**src/rtl/sdram_pattern_tester.sv**
```systemverilog
// rtl/sdram_pattern_tester.sv - pattern write/read-back sequencer driving the sdram_controller CPU port
// Sweeps NUM_WORDS addresses: a write phase, then a compare read phase, optionally looping.
module sdram_pattern_tester #(
  parameter int          DATA_W      = 32,
  parameter int          ADDR_W      = 27,
  parameter int unsigned BASE_ADDR   = 0,
  parameter int          NUM_WORDS   = 256,
  parameter int unsigned ADDR_STRIDE = 8,
  parameter logic [31:0] PAT_A       = 32'h55,
  parameter logic [31:0] PAT_B       = 32'hAA,
  parameter logic [31:0] LFSR_SEED   = 32'hACE1,
  parameter logic [31:0] LFSR_TAPS   = 32'h80200003,
  parameter int          TIMEOUT     = 1023,
  parameter int          ERR_W       = 16
) (
  input  logic              i_clk,
  input  logic              i_rst_n,
  input  logic              i_start,
  input  logic [1:0]        i_mode,
  input  logic              i_loop,
  input  logic              i_abort,
  input  logic              i_init_done,
  input  logic              i_busy,
  input  logic              i_ack,
  input  logic [DATA_W-1:0] i_data,
  output logic              o_adv,
  output logic              o_rwn,
  output logic [ADDR_W-1:0] o_addr,
  output logic [DATA_W-1:0] o_data,
  output logic              o_running,
  output logic              o_phase,
  output logic              o_done,
  output logic              o_pass,
  output logic              o_timeout,
  output logic [ERR_W-1:0]  o_err_cnt,
  output logic [ADDR_W-1:0] o_first_err_addr,
  output logic [DATA_W-1:0] o_first_err_data,
  output logic [15:0]       o_pass_cnt
);

  localparam int IDX_W = (NUM_WORDS > 1) ? $clog2(NUM_WORDS) : 1;
  localparam int TO_W  = (TIMEOUT > 1) ? $clog2(TIMEOUT) : 1;
  localparam logic [IDX_W-1:0]  LAST_IDX = IDX_W'(NUM_WORDS - 1);
  localparam logic [TO_W-1:0]   TO_LAST  = TO_W'(TIMEOUT - 1);
  localparam logic [DATA_W-1:0] SEED     = DATA_W'(LFSR_SEED);
  localparam logic [DATA_W-1:0] TAPS     = DATA_W'(LFSR_TAPS);

  typedef enum logic [2:0] {S_IDLE, S_WAIT_INIT, S_ISSUE, S_WAIT_ACK, S_DONE} state_t;
  state_t state, state_nxt;

  logic [1:0]        mode;
  logic [IDX_W-1:0]  idx;
  logic              phase;
  logic [DATA_W-1:0] lfsr;
  logic [TO_W-1:0]   tcnt;
  logic              aborted;
  logic [ADDR_W-1:0] addr_cur;
  logic [DATA_W-1:0] pattern;
  logic [DATA_W-1:0] lfsr_step;
  logic              start_take, active, issue_fire, in_wait;

  assign start_take = (state == S_IDLE || state == S_DONE) && i_start;
  assign active     = (state == S_WAIT_INIT || state == S_ISSUE || state == S_WAIT_ACK);
  assign issue_fire = (state == S_ISSUE) && !i_abort && !i_busy;
  assign in_wait    = (state == S_WAIT_ACK) && !i_abort;

  assign addr_cur  = ADDR_W'(BASE_ADDR) + ADDR_W'(idx) * ADDR_W'(ADDR_STRIDE);
  assign lfsr_step = {1'b0, lfsr[DATA_W-1:1]} ^ (lfsr[0] ? TAPS : '0);

  always_comb begin
    pattern = '0;
    case (mode)
      2'd0:    pattern = idx[0] ? DATA_W'(PAT_B) : DATA_W'(PAT_A);
      2'd1:    pattern = DATA_W'(addr_cur);
      2'd2:    pattern = DATA_W'(1) << (32'(idx) % DATA_W);
      default: pattern = lfsr;
    endcase
  end

  always_comb begin
    state_nxt = state;
    case (state)
      S_IDLE, S_DONE: if (i_start) state_nxt = S_WAIT_INIT;
      S_WAIT_INIT: begin
        if (i_abort)          state_nxt = S_DONE;
        else if (i_init_done) state_nxt = S_ISSUE;
      end
      S_ISSUE: begin
        if (i_abort)      state_nxt = S_DONE;
        else if (!i_busy) state_nxt = S_WAIT_ACK;
      end
      S_WAIT_ACK: begin
        if (i_abort)
          state_nxt = S_DONE;
        else if (i_ack)
          state_nxt = (phase && idx == LAST_IDX && !i_loop) ? S_DONE : S_ISSUE;
        else if (tcnt == TO_LAST)
          state_nxt = S_DONE;
      end
      default: state_nxt = S_IDLE;
    endcase
  end

  always_ff @(posedge i_clk or negedge i_rst_n) begin
    if (!i_rst_n) state <= S_IDLE;
    else          state <= state_nxt;
  end

  always_ff @(posedge i_clk or negedge i_rst_n) begin
    if (!i_rst_n) begin
      mode             <= '0;
      idx              <= '0;
      phase            <= 1'b0;
      lfsr             <= '0;
      tcnt             <= '0;
      aborted          <= 1'b0;
      o_adv            <= 1'b0;
      o_rwn            <= 1'b1;
      o_addr           <= '0;
      o_data           <= '0;
      o_timeout        <= 1'b0;
      o_err_cnt        <= '0;
      o_first_err_addr <= '0;
      o_first_err_data <= '0;
      o_pass_cnt       <= '0;
    end else begin
      o_adv <= issue_fire;
      if (start_take) begin
        mode             <= i_mode;
        idx              <= '0;
        phase            <= 1'b0;
        lfsr             <= SEED;
        aborted          <= 1'b0;
        o_timeout        <= 1'b0;
        o_err_cnt        <= '0;
        o_first_err_addr <= '0;
        o_first_err_data <= '0;
        o_pass_cnt       <= '0;
      end
      if (active && i_abort) aborted <= 1'b1;
      // Request fields stay frozen here until the next issue, covering the whole ack wait.
      if (issue_fire) begin
        o_addr <= addr_cur;
        o_data <= pattern;
        o_rwn  <= phase;
        lfsr   <= lfsr_step;
        tcnt   <= '0;
      end
      if (in_wait) begin
        if (i_ack) begin
          // o_data still holds the expected word for the read just completed.
          if (phase && i_data != o_data) begin
            if (o_err_cnt != {ERR_W{1'b1}}) o_err_cnt <= o_err_cnt + ERR_W'(1);
            if (o_err_cnt == '0) begin
              o_first_err_addr <= o_addr;
              o_first_err_data <= i_data;
            end
          end
          if (idx == LAST_IDX) begin
            idx  <= '0;
            lfsr <= SEED;
            if (!phase) begin
              phase <= 1'b1;
            end else begin
              if (o_pass_cnt != 16'hFFFF) o_pass_cnt <= o_pass_cnt + 16'd1;
              if (i_loop) phase <= 1'b0;
            end
          end else begin
            idx <= idx + IDX_W'(1);
          end
        end else if (tcnt == TO_LAST) begin
          o_timeout <= 1'b1;
        end else begin
          tcnt <= tcnt + TO_W'(1);
        end
      end
    end
  end

  assign o_phase   = phase;
  assign o_running = active;
  assign o_done    = (state == S_DONE);
  assign o_pass    = (state == S_DONE) && (o_err_cnt == '0) && !o_timeout && !aborted;

endmodule

```
**config.mk**
```make
export PLATFORM = asap7
export DESIGN_NAME = sdram_pattern_tester
export DESIGN_NICKNAME = d
export VERILOG_FILES = /design/src/rtl/sdram_pattern_tester.sv
export SDC_FILE = /design/constraint.sdc
export NUM_CORES = 1
export LEC_CHECK = 0
export BUFFER_PORTS_ARGS = -buffer_cell BUFx2_ASAP7_75t_R
export CAP_MARGIN = 25
export CORE_UTILIZATION = 48
export CORNER = TC
export DETAILED_ROUTE_END_ITERATION = 16
export PLACE_DENSITY_LB_ADDON = 0.1
export SLEW_MARGIN = 15
export SYNTH_ARGS = -nofsm -noshare
export SYNTH_HDL_FRONTEND = slang
export SYNTH_SLANG_ARGS = --single-unit
```
**constraint.sdc**
```tcl
# times in ps, capacitances in fF
create_clock -name i_clk -period 735 [get_ports i_clk]
set_clock_uncertainty 15 [all_clocks]
set_input_delay 36.75 -clock i_clk [delete_from_list [all_inputs] [get_ports i_clk]]
set_output_delay 36.75 -clock i_clk [all_outputs]
set_load 1 [all_outputs]
```
* After elaboration in Yosys (flattened, before gate mapping)
Cells that the tools add are included.
Cells by class: mux-type cells 59, shift operators 1, bitwise logic cells 1, equality and inequality tests 15, reduce and logical (&&, ||, !) cells 25, add/subtract/negate cells 4
Operators with widths (count):
- 32-bit 2-to-1 mux | 11
- 16-bit 2-to-1 mux | 11
- 27-bit 2-to-1 mux | 5
- 32-bit case mux with 3 select lines | 1
- 10-bit 2-to-1 mux | 4
- 8-bit 2-to-1 mux | 5
- 16-bit by 1-bit adder with 16-bit output (second input constant) | 2
- 16-bit != test (second input constant) | 2
- 32-bit != test | 1
- 1-bit by 5-bit << shifter with 32-bit output (first input constant) | 1
- 31-bit by 32-bit XOR with 32-bit output | 1
- 3-bit 2-to-1 mux | 9
- 16-bit zero test | 1
- 1-bit 2-to-1 mux | 12
- 3-bit case mux with 4 select lines | 1
- 1-bit logical AND | 11
- 10-bit by 1-bit adder with 10-bit output (second input constant) | 1
- 10-bit == test (second input constant) | 1
- 8-bit by 1-bit adder with 8-bit output (second input constant) | 1
- 8-bit == test (second input constant) | 1
- 3-bit by 2-bit == test with 1-bit output (second input constant) | 2
- 3-bit != test (second input constant) | 2
- 1-bit zero test | 5
- 4-bit by 3-bit != test with 1-bit output (second input constant) | 1
- other kinds (11) | 13
Storage, ports and cells: logic and storage cells 121, flip-flop bits (word level) 191, bits of input ports 42

* Longest topological paths before layout
depth after elaboration 9, depth in mapped cells 10, mapped depth without buffers 7

* Least setup slack after synthesis
OpenSTA, ideal clock, no wires.
path kind reg-to-reg, start reg o_err_cnt[0], end reg o_err_cnt[15], stages on the path, launching flop included 8, path buffers 1, library setup time 22.8 ps, required time 697.2 ps, arrival time 311.5 ps, path slack 385.7 ps, cells stage by stage DFFASRHQNx1 OR4x1 BUFx3 OR4x1 OR4x1 OR2x2 OA211x2 AOI21x1
Between the ends: cells in the longest elaborated chain, start to end 5
Ends and longest elaborated chain:
- start, declared | line 35 | output logic [ERR_W-1:0] o_err_cnt,
- start signal, assigned | line 153 | if (o_err_cnt != {ERR_W{1'b1}}) o_err_cnt <= o_err_cnt + ERR_W'(1);
- 16-bit by 1-bit adder with 16-bit output / 16-bit != test (equally long branches) | line 153
- 16-bit 2-to-1 mux * | line 153
- 16-bit 2-to-1 mux * | line 152 | if (phase && i_data != o_data) begin
- 16-bit 2-to-1 mux * | line 150 | if (i_ack) begin
- 16-bit 2-to-1 mux * | line 149 | if (in_wait) begin
Mark *: on every way between the ends. The rest lies on a longest branch, timed or not. A chain may end at the register's enable or synchronous reset.

* Final worst setup path
start reg state[2], end reg o_data[25]
Between the ends: cells in the longest elaborated chain, start to end 3
Ends and longest elaborated chain:
- start, declared | line 49 | state_t state, state_nxt;
- start signal, assigned | line 106 | else state <= state_nxt;
- 3-bit by 2-bit == test with 1-bit output | line 64 | assign issue_fire = (state == S_ISSUE) && !i_abort && !i_busy;
- 1-bit logical AND (2 in a row) | line 64
- end signal, assigned | line 144 | o_data <= pattern;
- end, declared | line 29 | output logic [DATA_W-1:0] o_data,
Every way passes these cells.

==> results.sh <==
export IMPL_vias_in_the_first_global_route=10600
export IMPL_postSynth_topFlopCell="DFFASRHQNx1"
export IMPL_max_cap_violations=0
export IMPL_clkLatencyLatePin_ps=88
export IMPL_placementRows=66
export IMPL_synthCells=1141
export IMPL_timing_max_transition_violations_final=0
export IMPL_ctsRootBufferMaster="BUFx4"
export IMPL_grt_start_max_net_pins=77
export IMPL_worstMarginPinSlew_ps=264
export IMPL_drive_above_1_share_pct=30.4
export IMPL_synth_area_top_cells="DFFASRHQNx1, NOR2x1, OR3x1"
export IMPL_achievable_frequency_ghz=2.13
export IMPL_critical_path_reg2reg_startpoint="state[2]"
export IMPL_dr_first_iter_drc_count=356
export IMPL_cts_inserted_buffers=17
export IMPL_cts_tree="built"
export IMPL_finalWorstPathRequiredPeriod_ps=471
export IMPL_route_final_wire_length_mm=3.71
export IMPL_timing_final_ws_setup_ps=264
export IMPL_critical_path_peak_fanout=70
export IMPL_die_area_um2=400
export IMPL_residual_drc=0
export IMPL_dr_total_vias=12000
export IMPL_irDropWorstVdd_uv=1890
export IMPL_timing_setup_tns_ps=0
export IMPL_overall_die_width_um=20.0
export IMPL_power_density_cell_area_nw_per_um2=4930
export IMPL_fp_coreArea_um2=319
export IMPL_clock_path_buffers=2
export IMPL_reg_clk_slew_reported_paths_ps=19
export IMPL_avgViaCountPerCell=7.09
export IMPL_power_leakage_uw=0.145
export IMPL_start_util_pct=48.7
export IMPL_preCtsSetupSlack_ps=280
export IMPL_antenna_cells=0
export IMPL_worst_ep_arrival_time_ps=522
export IMPL_fillerInstances=1807
export IMPL_period_share_pct=64.0
export IMPL_wire_length_of_the_first_global_routing_pass_mm=5.81
export IMPL_io_buf_count=179
export IMPL_dpl_hpwl_mm=2.64
export IMPL_ys_ff_latch=191
export IMPL_crit_required_ps=786
export IMPL_grt_util_all_layers_pct=11.2
export IMPL_critical_path_reg2reg_endpoint="o_data[25]"
export IMPL_worst_hold_path_type="input port to flop"
export IMPL_netlist_top_cells_count="DFFASRHQNx1, INVx1, NOR2x1"
export IMPL_post_drt_wl_per_cell_um=2.19
export IMPL_unrepaired_setup_endpoints_after_global_routing="false"
export IMPL_yosys_warnings=1
export IMPL_endpoint_kind="flop"
export IMPL_drt_pass_1_iters=4
export IMPL_status="finished clean"
export IMPL_flow_area_growth_from_synthesis_pct=20.7
export IMPL_hold_path_startpoint="i_mode[0]"
export IMPL_post_synth_instance_area_um2=156
export IMPL_cell_count_of_the_worst_reg_to_reg_path=6
export IMPL_timing_worst_setup_path_type="flop to flop"
export IMPL_synth_largest_area_cell="DFFASRHQNx1"
export IMPL_gp_routability_congestion=0.603
export IMPL_synth_seq_area_share_pct=46.5
export IMPL_worstHoldPathCells=5
export IMPL_min_delay_worst_endpoint="mode[0]"
export IMPL_slew_headroom_pct=17.5
export IMPL_synth_async_sr_flop_share_pct=100
export IMPL_pin_count=199
export IMPL_setup_viol=0
export IMPL_post_synth_top_area_fraction_pct=46.5
export IMPL_cts_hold_fix_buffers=85
export IMPL_drt_antenna_net_count=0
export IMPL_die_height_um=20.0
export IMPL_yosysMostFrequentCell="DFFASRHQNx1"
export IMPL_setup_slack_of_the_most_critical_reg_to_reg_path_ps=264
export IMPL_clock_sinks=191
export IMPL_cts_setup_buffers=0
export IMPL_critPathLaunchType="flop"
export IMPL_design_final_nets=1596
export IMPL_htreeDepth=4
export IMPL_synth_cell_types=37
export IMPL_hold_viol_final=0
export IMPL_grt_overflow=0
export IMPL_synth_area_per_cell_um2=0.136
[power by group]
group          switching (µW)  total, µW  leakage (µW)  internal, µW
clock network             118        237       0.00706           119
registers                76.3        369        0.0294           292
logic                     158        320         0.108           162
[sequential cells by signal (all words and copies together) (netlist names), 10 cells and up]
signal / flops
o_err_cnt: 16
lfsr: 32
o_pass_cnt: 16
o_first_err_addr: 27
o_first_err_data: 32
o_data: 32
tcnt: 10
[worst max path at each step]
stage	startpoint	cells after the start	endpoint	slack, ps
after floorplan	o_err_cnt[0]	7	o_err_cnt[15]	386
after global placement	state[0]	6	o_first_err_addr[16]	274
after detailed placement	state[2]	6	o_data[25]	280
after CTS	idx[0]	6	lfsr[6]	278
after global routing	state[2]	6	o_data[27]	250
final	state[2]	6	o_data[25]	264
[metrics by stage]
step | hold WS, ps | area (µm²) | total power, µW | utilization (%) | std cells
2_1_floorplan | -4.92 | 165 | 605 | - | 1349
3_3_place_gp | 42.8 | 175 | 680 | 54.9 | 1575
3_5_place_dp | 42.9 | 176 | 685 | 55.2 | 1578
4_1_cts | 0.608 | 187 | 929 | 58.7 | 1694
5_1_grt | 0.0993 | 188 | 957 | 58.8 | 1698
6_report | 4.11 | 188 | 926 | 58.8 | 1698
[worst max-delay path, cell delays in order, from the launching register on]
cell and delay (ps):
DFFASRHQNx1 95, INVx1 30, OR4x1 55, OR2x2 38, INVx2 71, OA211x2 97
AOI21x1 15
[routing by layer]
metal  global-route usage (%)  wire (µm)  up-vias
M1                          -          -     4392
M2                       28.1       1430     6664
M3                       21.4       1790      856
M4                       2.90        384      131
M5                       2.68        106        0
M6                          0          0        0
M7                          0          0        -
[kinds of logic (layout without fill, tap and decap cells)]
family,after synthesis,in the layout,synth area share (%)
xor gates and xnor gates,37,37,3.81
buffers and inverters,263,480,9.24
AOI/OAI and AO/OA,241,241,16.5
DFF,191,191,46.5
and+or+nand+nor,407,407,23.8
other,2,210,0.0562
[layout make-up]
class	instances	area, µm²	area share, %
sequential	191	72.4	38.6
multi-input combinational	685	68.8	36.6
timing repair buffer	278	21.1	11.3
tie	210	9.19	4.89
inverter	171	7.49	3.99
clock buffer	20	3.95	2.10
tap	132	3.85	2.05
clock inverter	11	0.991	0.528
[cells in the final DEF, fill, tap and decap left out, types with 38 or more instances in the layout]
cell         Yosys  layout
BUFx2           84     266
DFFASRHQNx1    191     191
TIEHIx1          1     191
INVx1          170     170
NOR2x1         112     112
OR3x1           86      86
AO21x1          81      81
AND3x1          71      71
OA21x2          50      50
NAND2x1         38      38
No activity file was read; power rests on OpenSTA's default activity.
